File: src/rtl/mux8_sweep_ctrl.sv
// rtl/mux8_sweep_ctrl.sv - 8:1 mux select sequencer sweeping row elements over a job of rows.
// Optional stall counter output enabled by MUX8_SWEEP_STALL_CNT_EN.
module mux8_sweep_ctrl #(
  parameter int MAX_ROWS  = 8,
  parameter int START_SEL = 0,
  localparam int ROW_W    = (MAX_ROWS > 1) ? $clog2(MAX_ROWS) : 1
) (
  input  logic             clk,
  input  logic             rst_n,
  input  logic             start,
  input  logic [3:0]       row_len,
  input  logic [ROW_W:0]   num_rows,
  input  logic             out_ready,
  output logic [2:0]       switch,
  output logic [ROW_W-1:0] row_idx,
  output logic             out_valid,
  output logic             out_last_elem,
  output logic             out_last_row,
  output logic             busy,
  output logic             done,
  output logic             cfg_err
`ifdef MUX8_SWEEP_STALL_CNT_EN
  ,
  output logic [15:0]      stall_cnt
`endif
);

  typedef enum logic [1:0] {S_IDLE, S_RUN, S_DONE} state_t;

  localparam logic [2:0]     SEL0     = 3'(START_SEL);
  localparam logic [ROW_W:0] ROWS_ONE = (ROW_W+1)'(1);
  localparam logic [ROW_W:0] ROWS_MAX = (ROW_W+1)'(MAX_ROWS);

  state_t           r_state;
  logic [3:0]       r_len;
  logic [3:0]       r_elem;
  logic [ROW_W:0]   r_rows;

  logic             w_beat;
  logic             w_cfg_ok;
  logic             w_accept;
  logic [3:0]       w_elem_nxt;
  logic [ROW_W-1:0] w_row_nxt;

  assign w_beat     = out_valid & out_ready;
  assign w_cfg_ok   = (row_len != 4'd0) && (row_len <= 4'd8) &&
                      (num_rows != '0) && (num_rows <= ROWS_MAX);
  assign w_accept   = (r_state == S_IDLE) && start && w_cfg_ok;
  assign w_elem_nxt = r_elem + 4'd1;
  assign w_row_nxt  = row_idx + ROW_W'(1);

  always_ff @(posedge clk) begin
    if (!rst_n) begin
      r_state       <= S_IDLE;
      r_len         <= 4'd0;
      r_elem        <= 4'd0;
      r_rows        <= '0;
      switch        <= SEL0;
      row_idx       <= '0;
      out_valid     <= 1'b0;
      out_last_elem <= 1'b0;
      out_last_row  <= 1'b0;
      busy          <= 1'b0;
      done          <= 1'b0;
      cfg_err       <= 1'b0;
    end else begin
      case (r_state)
        S_IDLE: begin
          done <= 1'b0;
          if (start) begin
            if (w_cfg_ok) begin
              r_len         <= row_len;
              r_rows        <= num_rows;
              r_elem        <= 4'd0;
              switch        <= SEL0;
              row_idx       <= '0;
              out_valid     <= 1'b1;
              out_last_elem <= (row_len == 4'd1);
              out_last_row  <= (num_rows == ROWS_ONE);
              busy          <= 1'b1;
              r_state       <= S_RUN;
            end else begin
              cfg_err <= 1'b1;
            end
          end
        end
        S_RUN: begin
          if (w_beat) begin
            if (out_last_elem) begin
              switch <= SEL0;
              r_elem <= 4'd0;
              if (out_last_row) begin
                out_valid     <= 1'b0;
                out_last_elem <= 1'b0;
                out_last_row  <= 1'b0;
                done          <= 1'b1;
                r_state       <= S_DONE;
              end else begin
                row_idx       <= w_row_nxt;
                out_last_elem <= (r_len == 4'd1);
                out_last_row  <= ({1'b0, w_row_nxt} == (r_rows - ROWS_ONE));
              end
            end else begin
              // Last-element flag comes from the element count, since switch wraps mod 8
              switch        <= switch + 3'd1;
              r_elem        <= w_elem_nxt;
              out_last_elem <= (w_elem_nxt == (r_len - 4'd1));
            end
          end
        end
        S_DONE: begin
          done    <= 1'b0;
          busy    <= 1'b0;
          r_state <= S_IDLE;
        end
        default: r_state <= S_IDLE;
      endcase
    end
  end

`ifdef MUX8_SWEEP_STALL_CNT_EN
  always_ff @(posedge clk) begin
    if (!rst_n) begin
      stall_cnt <= 16'd0;
    end else if (w_accept) begin
      stall_cnt <= 16'd0;
    end else if ((r_state == S_RUN) && out_valid && !out_ready && (stall_cnt != 16'hFFFF)) begin
      stall_cnt <= stall_cnt + 16'd1;
    end
  end
`endif

endmodule

File: config.mk
export PLATFORM = asap7
export DESIGN_NAME = mux8_sweep_ctrl
export DESIGN_NICKNAME = d
export VERILOG_FILES = /design/src/rtl/mux8_sweep_ctrl.sv
export SDC_FILE = /design/constraint.sdc
export NUM_CORES = 1
export LEC_CHECK = 0
export BUFFER_PORTS_ARGS = -buffer_cell BUFx2_ASAP7_75t_R
export CORE_ASPECT_RATIO = 1.75
export CORE_MARGIN = 2.5
export CORE_UTILIZATION = 45
export CORNER = BC
export DETAILED_ROUTE_END_ITERATION = 6
export GPL_ROUTABILITY_DRIVEN = 0
export PLACE_DENSITY_LB_ADDON = 0.12
export SYNTH_ARGS = -nofsm -noshare
export SYNTH_HDL_FRONTEND = slang
export SYNTH_SLANG_ARGS = --single-unit
export TNS_END_PERCENT = 50
File: constraint.sdc
# times in ps, capacitances in fF
create_clock -name clk -period 265 [get_ports clk]
set_clock_uncertainty 10 [all_clocks]
set_input_delay 13.25 -clock clk [delete_from_list [all_inputs] [get_ports clk]]
set_output_delay 13.25 -clock clk [all_outputs]
set_load 0.5 [all_outputs]
==> summary.md <==
| Metric | Value |
|---|---|
| First-pass GRT wire length | 826 um |
| Total GRT Usage | 4.066% |
| CORE AREA | 49.57 um^2 |
| Cells after synthesis | 181 |
| Post-CTS setup buffer count | 0 |
| Nets | 230 |
| Multi-input gate area | between 10 and 15 um^2 |
| Count of different cell masters after synthesis | 32 |
| H-tree depth | 1 |
| Clock Power Share | approximately a fifth |
| Final min period | 194.9 ps |
| Avg Cell Area, Syn | 0.1303 um^2 |
| Simple-Gate Fraction of Synth Area | 27.15% |
| Xor/xnor share of the synthesized area | a little over a tenth |
| Seq pwr share | 51.8% |
| Post-CTS resize count | 0 |
| Tcrit/Tclk final | 73.56% |
| Psw | between 90 and 100 uW |
| First drt pass iteration count | 4 |
| Endpoints failing setup | 0 |
| Synth Flop Type | DFFHQNx1 |
| CP max FO | 7 |
| Compound-gate portion of the synthesized area | 22.51% |
| Max Cap Viol | 0 |
| M3 usage | 9.366% |
| Grt peak-use layer | M3 |
| Share of flip-flops with an asynchronous set or reset | 0% |
| # DRC | 0 |
| I/O Buffers | 23 |
| Diodes inserted | 0 |
| Setup TNS | 0 ps |
| Area growth from synthesis to layout | 18.74% |
| Initial cell density of the core | 47.56% |
| Top cells by count, synth | DFFHQNx1 (26), INVx1 (20), NAND2x1 (15) |
| CTS sink count | 26 |
| FF+latch count, synth | 26 |
| Dpl hpwl | a little over 400 um |
| Clock Latency Late Sink | 38 ps |
| Largest area contributor in the netlist | DFFHQNx1 |
| WP data arrival | 218 ps |
| Final wirelength | 518 um |
| Syn Nets | 193 |
| Num rows | 34 |
| Root Driver | BUFx2 |
| Die area | 152.6 um^2 |
| Vias per cell | between 6 and 7 |
| Leak pwr | approximately 0.017 uW |
| Vias in the first global route | around 1700 |
| Internal Dissipation | about 220 uW |
| Worst-Margin Slew | 88.22 ps |
| Clock Path Buffers | 2 |
| Top-area cell type share of the netlist area | 32.16% |
| Unrepaired setup endpoints after global routing | false |
| TritonCTS clock tree | done |
| Cell with the most instances after synthesis | DFFHQNx1 |
| Final hold vios | 0 |
| Number of DRC markers in iteration 0 | 40 |
| Register clock-pin slew on the reported worst setup and hold paths | 35 ps |
| Slew Viols, Final | 0 |
| Peak supply drop | 4.567 mV |
| CP endpoint kind | flop |
| Startpoint class of the critical path | flop |
| Ys Warns | 1 |
| Final core occ | approximately 56% |
| Max Fclk | 5.130 GHz |
| WL/cell | 1.818 um |
| Fillers | 285 |
| Die width | 10.47 um |
| Status | complete, no violations |
| CTS buffer count | 3 |
| Register area share after synthesis | roughly 32% |
| CTS Hold Buffers Added | 17 |
| # IOs | 24 |
| Adder-Cell Fraction of Synth Area | 0% |
| Switching share of power | 29.75% |
| Worst min-delay path category | in -> reg |
| Gate power share | approximately 27% |
| M2 usage | about 7.3% |
| GRT Residual Overflow | 0 |
| Critical Path RT | 288 ps |
| Storage cell area | around 7.6 um^2 |
| Largest family of logic cells by synthesized area | simple AND/OR/NAND/NOR gates |
| Die H | 14.57 um |
| M4 Use GR | 1.882% |
| Slew margin rel. | between 70% and 80% |
| Final ANT Viol Nets | 0 |
| Cell Area, Synth | 23.58 um^2 |
| Top cells by area, synth | DFFHQNx1 (32%), OA211x2 (6.9%), XNOR2x2 (6.8%) |
| PwrDens | 11250 nW/um^2 |
| DR vias | ~1800 |
| Largest net degree at the start of global routing | 35 |
| Fraction of layout cells with a size suffix above 1 | 46.08% |
| Critical path type | reg -> reg |
==> layout make-up <==
type,count,area share (%)
Timing Repair Buffer,40,10.42
Multi-Input combinational cell,126,51.04
Tap cell,68,7.083
Inverter,21,3.333
Sequential cell,26,27.08
Clock buffer,3,0.7813
Clock inverter,1,0.2604
==> final timing paths <==
kind | cells after the start | slack, ps | to | start
max reg2reg | 5 | 70 | out_last_elem$_SDFFE_PN0P_ | r_elem[0]$_SDFFE_PN0P_
max | 5 | 70 | out_last_elem$_SDFFE_PN0P_ | r_elem[0]$_SDFFE_PN0P_
min reg2reg | 2 | 40 | done$_SDFFE_PN0P_ | done$_SDFFE_PN0P_
min | 2 | 8 | r_elem[3]$_SDFFE_PN0P_ | rst_n
==> cell families (layout without fill, tap and decap cells) <==
logic type / Yosys count / after routing
AND/OR/NAND/NOR: 67 / 67
AO/OA/AOI/OAI: 43 / 43
buffers and inverters: 29 / 65
flip-flops: 26 / 26
XOR/XNOR: 16 / 16
==> metal layers <==
layer / routed length [um] / part of all wire, %
M4: 48 / 9.3
M3: 280 / 54
M2: 180 / 35
M5: 8 / 1.5
M7: 0 / 0
M6: 0 / 0
==> sequential cells by signal, indices dropped and copies added (netlist names), 2 cells and up <==
| signal | count |
|---|---|
| r_len | 4 |
| r_state | 2 |
| r_rows | 4 |
| r_elem | 4 |
| row_idx | 3 |
| switch | 3 |
==> metrics by stage <==
stage	std cells	hold WS, ps	setup WS, ps	power [uW]	cell area [um^2]
2_1_floorplan	181	14.33	77.81	238.8	23.58
3_3_place_gp	264	27.24	69.34	249.2	26.46
3_5_place_dp	264	27.46	69.05	249.4	26.46
4_1_cts	285	5.370	70.38	315.6	27.99
5_1_grt	285	6.031	67.07	324.4	27.99
6_report	285	7.738	70.08	314.9	27.99
==> critical path, stage by stage, from the launching register on <==
cell and delay [ps]:
DFFHQNx1 59, OR3x1 29, XOR2x2 27, XNOR2x2 21
AND4x1 22, AO211x2 20
==> layout by cell type (no fill, tap or decap), types with 4 or more instances in the layout <==
cell,netlist,routed
XNOR2x2,10,10
NAND2x1,15,15
XOR2x2,5,5
OA21x2,8,8
AND3x1,14,14
NOR2x1,7,7
OR3x1,11,11
BUFx2,5,43
OA211x2,14,14
AND2x2,8,8
AO32x1,5,5
AO21x1,5,5
AND4x1,4,4
INVx1,20,20
DFFHQNx1,26,26
==> power by group through the flow <==
stage / clock network [uW] / registers, uW / logic (uW)
final: 65.7 / 163 / 86.3
after global routing: 71.0 / 164 / 89.7
after CTS: 66.3 / 163 / 86.2
after detailed placement: 0 / 169 / 80.6
after global placement: 0 / 169 / 80.4
after floorplan: 0 / 167 / 71.9
Power figures use the tool's default switching activity.
